$ cat src/rtl/hazard_ctrl_if.sv
// Hazard controller bundle between the core pipeline and hazard_ctrl.
// The core (master) drives the decode/execute status and consumes the
// forward/stall/flush controls. The hazard controller is the slave.
// Optional macro HAZARD_PERF_EN adds the two performance counter outputs.
interface hazard_ctrl_if #(
  parameter int REG_AW = 5
);
  logic              id_valid;
  logic [REG_AW-1:0] rs1_id;
  logic [REG_AW-1:0] rs2_id;
  logic [REG_AW-1:0] rd_id;
  logic              reg_we_id;
  logic              load_id;
  logic              redirect_exe;
  logic [1:0]        fwd_a_sel;
  logic [1:0]        fwd_b_sel;
  logic              stall_if;
  logic              stall_id;
  logic              flush_id;
  logic              bubble_exe;
  logic [1:0]        state_dbg;
`ifdef HAZARD_PERF_EN
  logic [31:0]       perf_stall_cnt;
  logic [31:0]       perf_flush_cnt;

  modport master (
    output id_valid, rs1_id, rs2_id, rd_id, reg_we_id, load_id, redirect_exe,
    input  fwd_a_sel, fwd_b_sel, stall_if, stall_id, flush_id, bubble_exe, state_dbg,
    input  perf_stall_cnt, perf_flush_cnt
  );

  modport slave (
    input  id_valid, rs1_id, rs2_id, rd_id, reg_we_id, load_id, redirect_exe,
    output fwd_a_sel, fwd_b_sel, stall_if, stall_id, flush_id, bubble_exe, state_dbg,
    output perf_stall_cnt, perf_flush_cnt
  );
`else
  modport master (
    output id_valid, rs1_id, rs2_id, rd_id, reg_we_id, load_id, redirect_exe,
    input  fwd_a_sel, fwd_b_sel, stall_if, stall_id, flush_id, bubble_exe, state_dbg
  );

  modport slave (
    input  id_valid, rs1_id, rs2_id, rd_id, reg_we_id, load_id, redirect_exe,
    output fwd_a_sel, fwd_b_sel, stall_if, stall_id, flush_id, bubble_exe, state_dbg
  );
`endif
endinterface

$ cat src/rtl/hazard_ctrl.sv
// Pipeline hazard controller for the 5-stage RV32 core.
// Keeps a shadow copy of the producers in EXE and MEM, registers the operand
// forward selects one cycle ahead of execute, inserts a single bubble on a
// load-use dependency and sequences the IF/ID flush after an EXE redirect.
// The forward selects are computed while the consumer is still in ID, so the
// shadow MEM entry seen then is the WB producer by the time the consumer
// executes; no separate WB shadow entry is needed for that reason.
// Optional macro HAZARD_PERF_EN adds saturating stall/flush cycle counters.
module hazard_ctrl #(
  parameter int REG_AW       = 5,
  parameter int FLUSH_CYCLES = 2
) (
  input  logic       clk,
  input  logic       rst,
  hazard_ctrl_if.slave hz
);

  typedef enum logic [1:0] {
    RUN   = 2'd0,
    STALL = 2'd1,
    FLUSH = 2'd2
  } state_t;

  // Remaining flush cycles after the redirect cycle itself.
  localparam logic [1:0] FLUSH_RELOAD = 2'(FLUSH_CYCLES - 1);

  state_t            state_r, state_next;
  logic [1:0]        cnt_r, cnt_next;
  logic              stall_s, flush_s, load_use_s;
  logic [1:0]        fwd_a_s, fwd_b_s;
  logic [1:0]        fwd_a_r, fwd_b_r;

  logic              exe_valid_r, exe_we_r, exe_load_r;
  logic [REG_AW-1:0] exe_rd_r;
  logic              mem_valid_r, mem_we_r;
  logic [REG_AW-1:0] mem_rd_r;

  // A producer only matches when it is live, writes, and does not target x0.
  function automatic logic rd_match(input logic v, input logic we,
                                    input logic [REG_AW-1:0] rd,
                                    input logic [REG_AW-1:0] rs);
    return v && we && (rd != {REG_AW{1'b0}}) && (rd == rs);
  endfunction

  // Youngest producer wins; a load in EXE cannot forward its ALU result.
  function automatic logic [1:0] fwd_pick(input logic [REG_AW-1:0] rs);
    logic [1:0] sel;
    if (rd_match(exe_valid_r, exe_we_r, exe_rd_r, rs) && !exe_load_r) begin
      sel = 2'd1;
    end else if (rd_match(mem_valid_r, mem_we_r, mem_rd_r, rs)) begin
      sel = 2'd2;
    end else begin
      sel = 2'd0;
    end
    return sel;
  endfunction

  // Load in EXE feeding a source of the instruction currently in ID.
  always_comb begin
    load_use_s = 1'b0;
    if (hz.id_valid && exe_load_r) begin
      load_use_s = rd_match(exe_valid_r, exe_we_r, exe_rd_r, hz.rs1_id) ||
                   rd_match(exe_valid_r, exe_we_r, exe_rd_r, hz.rs2_id);
    end else begin
      load_use_s = 1'b0;
    end
  end

  // FSM next state, flush counter and combinational stall/flush controls.
  always_comb begin
    state_next = state_r;
    cnt_next   = cnt_r;
    stall_s    = 1'b0;
    flush_s    = 1'b0;
    if (rst) begin
      state_next = RUN;
      cnt_next   = 2'd0;
    end else begin
      case (state_r)
        RUN: begin
          if (hz.redirect_exe) begin
            flush_s    = 1'b1;
            cnt_next   = FLUSH_RELOAD;
            state_next = (FLUSH_RELOAD == 2'd0) ? RUN : FLUSH;
          end else if (load_use_s) begin
            stall_s    = 1'b1;
            state_next = STALL;
          end else begin
            state_next = RUN;
          end
        end
        STALL: begin
          if (hz.redirect_exe) begin
            flush_s    = 1'b1;
            cnt_next   = FLUSH_RELOAD;
            state_next = (FLUSH_RELOAD == 2'd0) ? RUN : FLUSH;
          end else begin
            state_next = RUN;
          end
        end
        FLUSH: begin
          flush_s = 1'b1;
          if (hz.redirect_exe) begin
            cnt_next   = FLUSH_RELOAD;
            state_next = (FLUSH_RELOAD == 2'd0) ? RUN : FLUSH;
          end else if (cnt_r <= 2'd1) begin
            cnt_next   = 2'd0;
            state_next = RUN;
          end else begin
            cnt_next   = cnt_r - 2'd1;
            state_next = FLUSH;
          end
        end
        default: begin
          cnt_next   = 2'd0;
          state_next = RUN;
        end
      endcase
    end
  end

  // Forward selects for the instruction about to enter EXE.
  always_comb begin
    fwd_a_s = 2'd0;
    fwd_b_s = 2'd0;
    if (hz.id_valid && !stall_s && !flush_s) begin
      fwd_a_s = fwd_pick(hz.rs1_id);
      fwd_b_s = fwd_pick(hz.rs2_id);
    end else begin
      fwd_a_s = 2'd0;
      fwd_b_s = 2'd0;
    end
  end

  // FSM state and flush counter registers.
  always_ff @(posedge clk or posedge rst) begin
    if (rst) begin
      state_r <= RUN;
      cnt_r   <= 2'd0;
    end else begin
      state_r <= state_next;
      cnt_r   <= cnt_next;
    end
  end

  // Shadow pipeline and registered forward selects.
  always_ff @(posedge clk or posedge rst) begin
    if (rst) begin
      exe_valid_r <= 1'b0;
      exe_we_r    <= 1'b0;
      exe_load_r  <= 1'b0;
      exe_rd_r    <= {REG_AW{1'b0}};
      mem_valid_r <= 1'b0;
      mem_we_r    <= 1'b0;
      mem_rd_r    <= {REG_AW{1'b0}};
      fwd_a_r     <= 2'd0;
      fwd_b_r     <= 2'd0;
    end else begin
      mem_valid_r <= exe_valid_r;
      mem_we_r    <= exe_we_r;
      mem_rd_r    <= exe_rd_r;
      if (stall_s || flush_s) begin
        exe_valid_r <= 1'b0;
        exe_we_r    <= 1'b0;
        exe_load_r  <= 1'b0;
        exe_rd_r    <= {REG_AW{1'b0}};
      end else begin
        exe_valid_r <= hz.id_valid;
        exe_we_r    <= hz.reg_we_id;
        exe_load_r  <= hz.load_id;
        exe_rd_r    <= hz.rd_id;
      end
      fwd_a_r <= fwd_a_s;
      fwd_b_r <= fwd_b_s;
    end
  end

  assign hz.fwd_a_sel  = fwd_a_r;
  assign hz.fwd_b_sel  = fwd_b_r;
  assign hz.stall_if   = stall_s;
  assign hz.stall_id   = stall_s;
  assign hz.flush_id   = flush_s;
  assign hz.bubble_exe = stall_s || flush_s;
  assign hz.state_dbg  = state_r;

`ifdef HAZARD_PERF_EN
  logic [31:0] perf_stall_r, perf_flush_r;

  // Saturating counts of stall and flush cycles.
  always_ff @(posedge clk or posedge rst) begin
    if (rst) begin
      perf_stall_r <= 32'd0;
      perf_flush_r <= 32'd0;
    end else begin
      if (stall_s && (perf_stall_r != 32'hFFFF_FFFF)) begin
        perf_stall_r <= perf_stall_r + 32'd1;
      end
      if (flush_s && (perf_flush_r != 32'hFFFF_FFFF)) begin
        perf_flush_r <= perf_flush_r + 32'd1;
      end
    end
  end

  assign hz.perf_stall_cnt = perf_stall_r;
  assign hz.perf_flush_cnt = perf_flush_r;
`endif

endmodule

$ cat src/flat_wrapper.sv
// flat-port wrapper written by rule: the top's interface ports become plain ports
module hazard_ctrl_flat 
#(
  parameter int REG_AW       = 5,
  parameter int FLUSH_CYCLES = 2
)
  (clk, rst, hz_id_valid, hz_rs1_id, hz_rs2_id, hz_rd_id, hz_reg_we_id, hz_load_id, hz_redirect_exe, hz_fwd_a_sel, hz_fwd_b_sel, hz_stall_if, hz_stall_id, hz_flush_id, hz_bubble_exe, hz_state_dbg);
  hazard_ctrl_if #(.REG_AW(REG_AW)) hz_i ();
  input  logic clk;
  input  logic rst;
  input wire logic [$bits(hz_i.id_valid)-1:0] hz_id_valid;
  input wire logic [$bits(hz_i.rs1_id)-1:0] hz_rs1_id;
  input wire logic [$bits(hz_i.rs2_id)-1:0] hz_rs2_id;
  input wire logic [$bits(hz_i.rd_id)-1:0] hz_rd_id;
  input wire logic [$bits(hz_i.reg_we_id)-1:0] hz_reg_we_id;
  input wire logic [$bits(hz_i.load_id)-1:0] hz_load_id;
  input wire logic [$bits(hz_i.redirect_exe)-1:0] hz_redirect_exe;
  output wire logic [$bits(hz_i.fwd_a_sel)-1:0] hz_fwd_a_sel;
  output wire logic [$bits(hz_i.fwd_b_sel)-1:0] hz_fwd_b_sel;
  output wire logic [$bits(hz_i.stall_if)-1:0] hz_stall_if;
  output wire logic [$bits(hz_i.stall_id)-1:0] hz_stall_id;
  output wire logic [$bits(hz_i.flush_id)-1:0] hz_flush_id;
  output wire logic [$bits(hz_i.bubble_exe)-1:0] hz_bubble_exe;
  output wire logic [$bits(hz_i.state_dbg)-1:0] hz_state_dbg;
  assign hz_i.id_valid = hz_id_valid;
  assign hz_i.rs1_id = hz_rs1_id;
  assign hz_i.rs2_id = hz_rs2_id;
  assign hz_i.rd_id = hz_rd_id;
  assign hz_i.reg_we_id = hz_reg_we_id;
  assign hz_i.load_id = hz_load_id;
  assign hz_i.redirect_exe = hz_redirect_exe;
  assign hz_fwd_a_sel = hz_i.fwd_a_sel;
  assign hz_fwd_b_sel = hz_i.fwd_b_sel;
  assign hz_stall_if = hz_i.stall_if;
  assign hz_stall_id = hz_i.stall_id;
  assign hz_flush_id = hz_i.flush_id;
  assign hz_bubble_exe = hz_i.bubble_exe;
  assign hz_state_dbg = hz_i.state_dbg;
  hazard_ctrl #(.REG_AW(REG_AW), .FLUSH_CYCLES(FLUSH_CYCLES)) u_core (.clk(clk), .rst(rst), .hz(hz_i));
endmodule
$ cat config.mk
export PLATFORM = asap7
export DESIGN_NAME = hazard_ctrl_flat
export DESIGN_NICKNAME = d
export VERILOG_FILES = /design/src/rtl/hazard_ctrl_if.sv /design/src/rtl/hazard_ctrl.sv /design/src/flat_wrapper.sv
export SDC_FILE = /design/constraint.sdc
export NUM_CORES = 1
export LEC_CHECK = 0
export BUFFER_PORTS_ARGS = -buffer_cell BUFx2_ASAP7_75t_R
export CORE_MARGIN = 1.5
export CORE_UTILIZATION = 58
export CORNER = TC
export DETAILED_ROUTE_END_ITERATION = 10
export GPL_TIMING_DRIVEN = 0
export PLACE_DENSITY = 0.85
export SYNTH_ARGS = -nofsm -noshare
export SYNTH_HDL_FRONTEND = slang
export SYNTH_SLANG_ARGS = --single-unit
$ cat constraint.sdc
# times in ps, capacitances in fF
create_clock -name clk -period 500 [get_ports clk]
set_clock_uncertainty 10 [all_clocks]
set_input_delay 100 -clock clk [delete_from_list [all_inputs] [get_ports clk]]
set_output_delay 100 -clock clk [all_outputs]
set_load 1 [all_outputs]
Word-level counts from Yosys, hierarchy flattened
Index checks and enable logic that the tools add are counted.

Bits of input ports: 21. Flip-flop bits (word level): 23.

Equality and inequality tests: 7. Multiplexer cells: 30. $lt $le $gt $ge: 1. Add/sub/neg operators: 1. Reductions and logical operators: 22.

Operators by type and width (number): $mux W2 (15); $eq A5 B5 Y1 (4); $logic_and A1 B1 Y1 (13); $mux W1 (11); $reduce_bool A5 Y1 (2); $pmux W2 S3 (1); $mux W5 (1); $pmux W2 S2 (1); $logic_not A1 Y1 (3); $ne A3 B1 Y1 const B (1); $eq A2 B1 Y1 const B (1); $eq A2 B2 Y1 const B (1); $le A2 B1 Y1 const B (1); $logic_not A2 Y1 (1); $logic_or A1 B1 Y1 (2); $pmux W1 S2 (1); $reduce_or A2 Y1 (1); $sub A2 B1 Y2 const B (1).

Longest topological paths before layout
Gate-level depths: netlist of run 1.

Word-level depth: 13. Mapped depth: 6. Mapped depth without buffers: 4.

Worst setup path before layout of run 1
No wires, ideal clock.

Path kind: input port to output port. Start point: in rst. End point: out hz_flush_id. Data required time: 390.0 ps. Stages on the path: 4. Path buffers: 1. Arrival time: 268.9 ps. Setup slack: 121.1 ps. Cells stage by stage: INVx1 NAND2x1 BUFx2 INVx1.

Cells in the longest elaborated chain, start to end: 1.

Ends and longest elaborated chain: from (decl) (RTL line flat_wrapper.sv:10) `input logic rst;`; $mux W1 (RTL line hazard_ctrl.sv:75) `if (rst) begin`; to (decl) (RTL line flat_wrapper.sv:22) `output wire logic [$bits(hz_i.flush_id)-1:0] hz_flush_id;`.

Every way passes these cells.

Final worst setup path of run 1
Same ends and word-level chain as after synthesis.

==> results by group, run 1 <==
STA
  – Fmax: around 2.2 GHz
  – Relative slew slack: 34.8%
  – Period minus WS final: ~450 ps
  – Final slew viol count: 0
  – Final Cycle Share: 90.2%
  – Setup violators final: 0
  – RSZ-0062 raised after global routing: false
  – Hold slack: 33.9 ps
  – Setup TNS: 0 ps
  – Final Hold Viols: 0
  – Slew at the pin with the worst max-slew slack: ~210 ps

Placement
  – DP HPWL: 247 microns
  – Placed Cells: approximately 200
  – Port Buffers: 30
  – Routability cong.: around 0.54

GRT
  – First-pass GRT wire length: a little under 500 microns
  – Remaining Overflow, GRT: 0
  – Total GRT Usage: 5.36%
  – Vias in the first global route: 1139
  – Largest net degree at the start of global routing: 27

Detailed routing
  – Detailed-route via count: 1127
  – DRT Pass-1 Iters: 2
  – Final antenna-violating net count: 0
  – Vias per Instance: 5.50
  – Number of remaining DRC errors: 0
  – Routed wire length per instance: 1.44 microns
  – Initial DRC count: 18
  – Post-Route WL: approximately 300 microns

Logic synthesis
  – Synth Area per Inst: between 0.15 and 0.2 sq um
  – XOR/XNOR Fraction of Synth Area: 18.6%
  – Adder-Cell Fraction of Synth Area: 0%
  – Synthesized flop and latch total: 23
  – Simple-Gate Fraction of Synth Area: 20.0%
  – Post-Syn Area: 17.7 sq um
  – Compound-gate portion of the synthesized area: under 10%
  – Gate Count Post-Synth: 109
  – Main combinational cell family by area after synthesis: simple AND/OR/NAND/NOR gates
  – Seq/Total Area, Yosys: between 40% and 50%
  – Ys Warns: 1
  – Netlist cell types: 28

Clocking
  – CTS buffer count: 3
  – H-tree levels: 1
  – Reg clk slew, reported paths: 38 ps
  – Bufs on Longest Clock Path: 2
  – CTS Root Cell: BUFx2
  – Worst-skew pair later-pin latency: approximately 48 ps
  – TritonCTS clock tree: built
  – # Post-CTS Setup Buffers: 0
  – Hold bufs inserted after CTS: 0
  – Cts repair resizes: 0
  – CTS Sinks: 23

Worst setup path
  – R2R Setup Slk: between 200 and 250 ps
  – Endpoint class of the critical path: primary output
  – R2R Path End: u_core.hz.fwd_a_sel[1]
  – Worst setup path class: in -> out
  – Critical Path AT: 341 ps
  – Req. time, crit path: ~390 ps
  – Worst reg2reg startpoint: u_core.exe_rd_r[2]
  – Critical Path Source Type: input port
  – Reg2Reg Depth: 5
  – Crit path max fanout: 26

Final layout
  – Share of layout cells above drive strength 1: 44.2%
  – Area Overhead vs Synth: 26.8%
  – Reg area: approximately 8.7 sq um
  – Non-filler instance count after layout: a little over 200
  – Nets: between 150 and 200
  – Fill cells: around 130
  – Final Core Density: around three quarters
  – Most frequent cells in the layout: BUFx2 (36), DFFASRHQNx1 (23), TIEHIx1 (23)
  – Multi-input logic area: ~7.7 sq um
  – Commonest non-fill, non-tap cell in the layout: BUFx2
  – # diodes: 0

Pwr
  – Power Density: about 4300 nW/um^2
  – Leakage: ~14 nW
  – VDD IR max: around 3800 uV
  – Total Power: approximately 96 uW

Worst hold path
  – Startpoint of the worst hold path: u_core.exe_valid_r
  – Worst min path class: reg -> reg
  – Hold path cells: 1
  – WHS Endpoint: u_core.mem_valid_r

Floorplanning
  – Core ar.: roughly 30 sq um
  – IO Count: 31
  – Full die area: between 70 and 80 sq um
  – Chip width: 8.52 microns
  – Die Y: ~8.5 microns
  – Core Rows: 20
  – Starting density of the core: between 50 and 60%

Outcome
  – Status: finished clean

Run
  – Max-cap violation count: 0
[per-stage QoR]
step / setup slack [ps] / area (sq um)
2_1_floorplan: 121 / 18.6
3_3_place_gp: 55.5 / 22.0
3_5_place_dp: 52.4 / 22.0
4_1_cts: 47.3 / 22.4
5_1_grt: 36.7 / 22.4
6_report: 48.8 / 22.4
[state kept, by name, indices dropped and copies added, names as in the netlist]
register             flops
u_core.exe_rd_r          5
u_core.mem_valid_r       1
u_core.cnt_r             2
u_core.exe_load_r        1
u_core.exe_valid_r       1
u_core.exe_we_r          1
u_core.hz.state_dbg      2
u_core.hz.fwd_a_sel      2
u_core.mem_rd_r          5
u_core.hz.fwd_b_sel      2
u_core.mem_we_r          1
[synthesized netlist by cell type, drive strengths merged]
master      n  share of area (%)
AOI211      1               0.99
AND3        8                4.5
AO21        1               0.49
NAND2       3                1.8
AND4        2                1.2
OR3         2               0.99
BUF         4                2.1
OR4         2                1.2
AO211       1                1.3
OR2         6                3.0
OA21        1               0.58
OR5         4                2.6
AND2        1               0.49
INV        20                5.1
AND5        4                2.6
XOR2        5                4.5
OA211       1               0.66
XNOR2      15                 14
DFFASRHQN  23                 49
TIEHI       1               0.25
NOR2        3                1.5
OAI21       1               0.66
[metal layers]
metal | global-route usage [%] | wire length, microns | vias to the layer above
M4 | 2.62 | 35 | 17
M7 | 0 | 0 | -
M5 | 3.50 | 21 | 0
M2 | 9.22 | 91 | 615
M1 | - | - | 432
M3 | 11.1 | 148 | 63
M6 | 0 | 0 | 0
[critical path, stage by stage]
cell	delay, ps
BUFx2	17
INVx1	77
NAND2x1	62
BUFx2	47
INVx1	13
BUFx2	21
[worst max path at each step]
stage | endpoint | start | cells past startpoint
final | hz_flush_id | rst | 6
after global routing | hz_flush_id | rst | 6
after CTS | hz_flush_id | rst | 6
after detailed placement | hz_flush_id | rst | 6
after global placement | hz_flush_id | rst | 6
after floorplan | hz_flush_id | rst | 4
[report_power, final]
part	internal, mW	leakage, nW	switching, mW	total (mW)
clock network	0.0146	0.512	0.0158	0.0304
registers	0.0405	3.73	0.00322	0.0437
logic	0.0122	9.93	0.00914	0.0214
[final cells by class]
type	count	area share (%)
Timing Repair Buffer	30	9.75
Inverter	20	4.03
Tap cell	40	5.20
Multi-Input combinational cell	61	34.1
Clock buffer	4	1.89
Buffer	4	1.63
Tie cell	23	4.49
Sequential cell	23	38.9
[kinds of logic (layout without fill, tap and decap cells)]
group / count (synthesis) / in the layout
xor gates and xnor gates: 20 / 20
other: 1 / 23
and+or+nand+nor: 35 / 35
AOI/OAI and AO/OA: 6 / 6
buffers and inverters: 24 / 58
DFF: 23 / 23
No activity file was read; power rests on OpenSTA's default activity.
==> run 2: changes to the inputs <==
Settings changed: ABC_AREA from default to 1, CORE_UTILIZATION 58 to 30, CTS_BUF_LIST from default to BUFx4_ASAP7_75t_R, PLACE_DENSITY 0.85 to default.
==> run 2 against run 1 <==
Utilization decreased by 36 points; cell count rose by 19%; sequential power decreased by 1%; area after synthesis is 11% higher; worst hold slack better by 9.7 ps; combinational power increased by 22%.
==> results by group, run 2 <==
Floorplanning
  – IO Count: 31 (unchanged)
  – Core Rows: 29 (+45%)
  – Core ar.: 63.0 sq um (+110%)
  – Die Y: 11.1 microns (+30%)
  – Chip width: 11.1 microns (+30%)
  – Starting density of the core: 31.1% (-28 points)
  – Full die area: 123 sq um (+69%)

Final layout
  – Regs by FF count: u_core.exe_rd_r (5), u_core.mem_rd_r (5)
  – # diodes: 0 (unchanged)
  – Area Overhead vs Synth: 26.5%
  – Commonest non-fill, non-tap cell in the layout: BUFx2
  – Nets: 207 (+11%)
  – Share of layout cells above drive strength 1: 38.9% (-5.3 points)
  – Most frequent cells in the layout: BUFx2 (31), INVx1 (26), DFFASRHQNx1 (23), TIEHIx1 (23), XOR2x2 (12)

Logic synthesis
  – Synth area leaders: DFFASRHQNx1 (44%), XOR2x2 (9.8%), NOR2x2 (5.9%), INVx1 (5.8%), XNOR2x2 (4.1%)
  – Ys Warns: 1 (unchanged)
  – XOR/XNOR Fraction of Synth Area: 13.9% (-4.7 points)
  – Simple-Gate Fraction of Synth Area: 24.1% (+4.1 points)
  – Adder-Cell Fraction of Synth Area: 0% (unchanged)
  – Synth Area per Inst: 0.152 sq um (-6.3%)
  – Compound-gate portion of the synthesized area: 8.40% (+3.7 points)
  – Main combinational cell family by area after synthesis: simple AND/OR/NAND/NOR gates
  – Netlist cell types: 28 (unchanged)
  – Ys flop type: DFFASRHQNx1
  – Gate Count Post-Synth: 129 (+18%)
  – Cell accounting for the most synthesized area: DFFASRHQNx1
  – Commonest cells in the netlist: INVx1 (26), DFFASRHQNx1 (23), XOR2x2 (12)
  – Count leader, synth: INVx1
  – Post-Syn Area: 19.6 sq um (+11%)
  – Top cell type's share of synthesized area: 44.5% (-4.8 points)
  – Synthesized flop and latch total: 23 (unchanged)
  – Seq/Total Area, Yosys: 44.5% (-4.8 points)
  – Asr flop ratio synth: 100% (unchanged)

Detailed routing
  – Initial DRC count: 19 (+1)
  – Detailed-route via count: 1157 (+2.7%)
  – Post-Route WL: 305 microns (+3.0%)
  – Number of remaining DRC errors: 0 (unchanged)
  – Vias per Instance: 4.76 (-13%)
  – Routed wire length per instance: 1.26 microns (-13%)
  – Final antenna-violating net count: 0 (unchanged)
  – DRT Pass-1 Iters: 2 (unchanged)

Pwr
  – Logic pwr share: 26.9% (+4.5 points)
  – P_sw: 32.8 uW (+16%)
  – Power Density: 3930 nW/um^2 (-7.8%)
  – Reg power frac: 44.3% (-1.5 points)
  – Leakage: 14.8 nW (+4.7%)
  – VDD IR max: 1040 uV (-72%)
  – Total Power: 97.5 uW (+2.1%)
  – Net Sw Frac: 33.6% (+4.2 points)
  – Clock power share: 28.8% (-3.0 points)
  – Internal Power: 64.7 uW (-4.0%)

Clocking
  – CTS Root Cell: BUFx4
  – Cts repair resizes: 0 (unchanged)
  – H-tree levels: 1 (unchanged)
  – CTS buffer count: 3 (unchanged)
  – # Post-CTS Setup Buffers: 0 (unchanged)
  – Reg clk slew, reported paths: 24 ps (-13 ps)
  – Worst-skew pair later-pin latency: 53 ps (+5 ps)
  – TritonCTS clock tree: built
  – Bufs on Longest Clock Path: 2 (unchanged)
  – CTS Sinks: 23 (unchanged)
  – Hold bufs inserted after CTS: 0 (unchanged)

Worst setup path
  – Crit path max fanout: 10 (-62%)
  – Crit path max-delay family: flip-flops
  – Critical Path Source Type: register
  – Delay of the slowest critical-path stage: 84 ps (+7 ps)
  – Crit path buffers/inverters: 2 (-3)
  – Slowest-stage cell, CP: DFFASRHQNx1
  – Critical Path AT: 334 ps (-7 ps)
  – Cell chain of the critical path: XOR2x2, NAND2x1, NOR3x1, OAI21x1, OAI21x1, BUFx12f, BUFx2
  – Endpoint class of the critical path: primary output
  – Worst setup path class: reg -> out
  – Most frequent CP cell: OAI21x1
  – Req. time, crit path: 390 ps (about the same)

STA
  – Setup violators final: 0 (unchanged)
  – Final Cycle Share: 88.9% (-1.4 points)
  – Relative slew slack: 38.8% (+4.0 points)
  – Period minus WS final: 444 ps (-6.82 ps)
  – RSZ-0062 raised after global routing: false
  – Final Hold Viols: 0 (unchanged)
  – Fmax: 2.25 GHz (+1.5%)
  – Final slew viol count: 0 (unchanged)
  – Setup TNS: 0 ps (unchanged)
  – Slew at the pin with the worst max-slew slack: 196 ps (-12.7 ps)

Placement
  – DP HPWL: 269 microns (+9.2%)
  – Port Buffers: 30 (unchanged)
  – Routability cong.: 0.520 (-2.9%)

GRT
  – Largest net degree at the start of global routing: 25 (-7.4%)
  – First-pass GRT wire length: 517 microns (+6.4%)
  – Total GRT Usage: 3.27% (-2.1 points)
  – Remaining Overflow, GRT: 0 (unchanged)
  – Vias in the first global route: 1165 (+2.3%)

Worst hold path
  – Worst min path class: reg -> reg

Run
  – Max-cap violation count: 0 (unchanged)

Outcome
  – Status: finished clean
[run 2: changes by cell type in the layout (fill, tap and decap cells not counted), sizes merged, moves of 3 or more]
cell and change:
NOR3 +5, OR2 -3, INV +11, XNOR2 -10, OR5 -4, OAI21 +4, AND5 -4, NOR2 +13
XOR2 +7, BUF -3
[run 2: final timing paths]
path	slack, ps	startpoint	end	cells after the start
max	56	u_core.exe_rd_r[1]	hz_bubble_exe	7
min	44	u_core.exe_valid_r	u_core.mem_valid_r	1
max reg2reg	212	u_core.exe_rd_r[1]	u_core.hz.fwd_b_sel[0]	7
min reg2reg	44	u_core.exe_valid_r	u_core.mem_valid_r	1
max in group asynchronous	362	rst	u_core.mem_rd_r[2]	2
min in group asynchronous	84	rst	u_core.cnt_r[0]	2
[run 2: per-stage QoR]
| step | utilization [%] | cells | instance area [sq um] | hold WS [ps] | worst slack [ps] |
|---|---|---|---|---|---|
| floorplan | - | 151 | 20.6 | 42.0 | 141 |
| finish | 39.4 | 243 | 24.8 | 43.6 | 55.7 |
| global route | 39.4 | 243 | 24.8 | 44.0 | 43.7 |
| CTS | 39.4 | 243 | 24.8 | 43.5 | 53.3 |
| detailed placement | 38.8 | 239 | 24.5 | 44.3 | 82.0 |
| global placement | 38.8 | 239 | 24.5 | 43.3 | 82.3 |
[run 2: worst reg2reg max path: stages (launching register included)]
cell and delay (ps):
DFFASRHQNx1 84, XOR2x2 41, NAND2x1 15, NOR3x1 21, OAI21x1 22, OAI21x1 31, BUFx12f 35, NOR3x2 12
[run 2: logic make-up (layout without fill, tap and decap cells)]
logic type,Yosys count,after routing
buffers and inverters,32,66
DFF,23,23
other,1,23
AOI/OAI and AO/OA,14,14
and+or+nand+nor,42,42
xor gates and xnor gates,17,17
[run 2: routing by layer]
layer  global-route usage, %  wire length (microns)  up-vias
M1                         -                      -      477
M2                      6.94                    128      611
M3                      6.19                    138       49
M4                     0.914                     16       20
M5                      1.99                     21        0
M6                         0                      0        0
M7                         0                      0        -
[run 2: layout make-up]
class	count	area [sq um]
clock inverter	1	0.0583
fill	331	38.2
tie	23	1.01
multi-input combinational	73	9.10
clock buffer	3	0.306
tap	58	1.69
timing repair buffer	30	2.19
buffer	2	0.335
inverter	30	1.41
sequential	23	8.72
[run 2: power by group through the flow]
stage	clock network, mW	logic (mW)	registers (mW)
after floorplan	0	0.0209	0.0438
after global placement	0	0.0263	0.0443
after detailed placement	0	0.0264	0.0444
after CTS	0.0285	0.0264	0.0433
after global routing	0.0300	0.0276	0.0434
final	0.0281	0.0262	0.0432
==> run 3: changes to the inputs <==
Settings changed: ABC_AREA 1 to default, CTS_CLUSTER_SIZE from default to 24.
==> run 3 against run 2 <==
Sequential share of layout area up 3.1 points; routed wire length up 2.3%; die area down 7.2%; combinational power down 19%; via count down 5.7%; non-clock buffer count up 2; sequential power up 2%; critical path depth down 1.
==> results by group, run 3 (synthesis gave the netlist of run 1 again) <==
GRT
  – Remaining Overflow, GRT: 0 (unchanged)
  – Vias in the first global route: 1137 (-2.4%)
  – Largest net degree at the start of global routing: 27 (+8.0%)
  – Total GRT Usage: 3.57% (+0.30 points)
  – First-pass GRT wire length: 522 microns (+0.97%)

Detailed routing
  – DRT Pass-1 Iters: 2 (unchanged)
  – M4 WL: 19 microns (+19%)
  – Post-Route WL: 312 microns (+2.3%)
  – Routed wire length per instance: 1.42 microns (+14%)
  – M2 wire length: 114 microns (-11%)
  – Final antenna-violating net count: 0 (unchanged)
  – Number of remaining DRC errors: 0 (unchanged)
  – Vias per Instance: 4.98 (+4.6%)
  – M3 WL: 157 microns (+14%)
  – Detailed-route via count: 1091 (-5.7%)
  – Initial DRC count: 10 (-9)

Clocking
  – Hold bufs inserted after CTS: 0 (unchanged)
  – Cts repair resizes: 0 (unchanged)
  – # Post-CTS Setup Buffers: 0 (unchanged)
  – TritonCTS clock tree: built
  – CTS Sinks: 23 (unchanged)
  – Bufs on Longest Clock Path: 2 (unchanged)
  – Reg clk slew, reported paths: 25 ps (about the same)
  – H-tree levels: 1 (unchanged)
  – CTS Root Cell: BUFx4
  – Worst-skew pair later-pin latency: 53 ps (about the same)
  – CTS buffer count: 3 (unchanged)

Pwr
  – Leakage: 14.1 nW (-5.2%)
  – Power Density: 4080 nW/um^2 (+3.9%)
  – VDD IR max: 1240 uV (+19%)
  – Total Power: 93.0 uW (-4.6%)

STA
  – RSZ-0062 raised after global routing: false
  – Final slew viol count: 0 (unchanged)
  – Final Hold Viols: 0 (unchanged)
  – Fmax: 2.24 GHz (-0.43%)
  – Slew at the pin with the worst max-slew slack: 211 ps (+15.0 ps)
  – Period minus WS final: 446 ps (+1.92 ps)
  – Final Cycle Share: 89.3% (+0.38 points)
  – Relative slew slack: 34.1% (-4.7 points)
  – Setup violators final: 0 (unchanged)
  – Setup TNS: 0 ps (unchanged)

Placement
  – Port Buffers: 30 (unchanged)
  – Post-DP Area: 22.4 sq um (-8.3%)
  – Routability cong.: 0.507 (-2.5%)
  – DP HPWL: 268 microns (-0.33%)

Worst setup path
  – Crit path max-delay family: buffers and inverters
  – Slowest-stage cell, CP: INVx1
  – Most frequent CP cell: BUFx2
  – Cell chain of the critical path: BUFx2, INVx1, NAND2x1, BUFx2, INVx1, BUFx2
  – Endpoint class of the critical path: primary output
  – Critical Path AT: 336 ps (+2 ps)
  – Critical Path Source Type: input port
  – Delay of the slowest critical-path stage: 76 ps (-8 ps)
  – Req. time, crit path: 390 ps (about the same)
  – Crit path buffers/inverters: 5 (+3)
  – Worst setup path class: in -> out
  – Crit path max fanout: 26 (+16)

Final layout
  – Commonest non-fill, non-tap cell in the layout: BUFx2
  – Nets: 187 (-9.7%)
  – Regs by FF count: u_core.exe_rd_r (5), u_core.mem_rd_r (5)
  – Area Overhead vs Synth: 28.8%
  – # diodes: 0 (unchanged)
  – Share of layout cells above drive strength 1: 44.2% (+5.3 points)
  – Most frequent cells in the layout: BUFx2 (33), DFFASRHQNx1 (23), TIEHIx1 (23)
  – Final Cell Area: 22.8 sq um (-8.2%)

Floorplanning
  – Core ar.: 55.5 sq um (-12%)
  – Chip width: 10.7 microns (-3.7%)
  – Core Rows: 27 (-6.9%)
  – Die Y: 10.7 microns (-3.7%)
  – Full die area: 114 sq um (-7.2%)
  – IO Count: 31 (unchanged)
  – Starting density of the core: 31.9% (+0.74 points)

Outcome
  – Status: finished clean

Run
  – Max-cap violation count: 0 (unchanged)

Worst hold path
  – Worst min path class: reg -> reg
## run 3: changes by cell type in the layout (fill, tap and decap cells not counted), sizes merged, moves of 5 or more
cell / previous run / this run
INV: 31 / 21
XOR2: 12 / 5
NOR3: 5 / 0
XNOR2: 5 / 15
NOR2: 16 / 3
## run 3: metrics by stage
step	setup WS (ps)	cells	utilization (%)	hold WS, ps
floorplan	121	131	-	39.5
global placement	53.0	215	40.4	39.9
detailed placement	51.0	215	40.4	41.4
CTS	49.6	219	41.0	39.3
global route	37.4	219	41.0	40.8
finish	53.7	219	41.0	38.3
## run 3: worst paths after layout
| kind | startpoint | end | slack (ps) | cells after the start |
|---|---|---|---|---|
| max | rst | hz_flush_id | 54 | 6 |
| min | u_core.exe_we_r | u_core.mem_we_r | 38 | 1 |
| min in group asynchronous | rst | u_core.hz.state_dbg[1] | 89 | 2 |
| max reg2reg | u_core.exe_rd_r[1] | u_core.hz.fwd_a_sel[1] | 227 | 5 |
| max in group asynchronous | rst | u_core.mem_rd_r[0] | 355 | 2 |
| min reg2reg | u_core.exe_we_r | u_core.mem_we_r | 38 | 1 |
## run 3: where the power goes
part | switching, mW | internal (mW) | total, mW
sequential | 0.00326 | 0.0407 | 0.0440
combinational | 0.00908 | 0.0122 | 0.0213
clock | 0.0162 | 0.0115 | 0.0277
## run 3: layout make-up
class,instances,area [sq um]
fill,271,32.7
clock buffer,3,0.306
buffer,4,0.365
sequential,23,8.72
timing repair buffer,30,2.19
tie,23,1.01
clock inverter,1,0.0583
multi-input combinational,61,7.65
tap,54,1.57
inverter,20,0.904
## run 3: per-layer routing
layer	GRT usage (%)	vias up	part of all wire [%]
M7	0	-	0
M6	0	0	0
M5	2.11	0	6.7
M4	1.25	20	6.1
M3	7.18	46	50
M2	6.95	595	37
M1	-	430	-
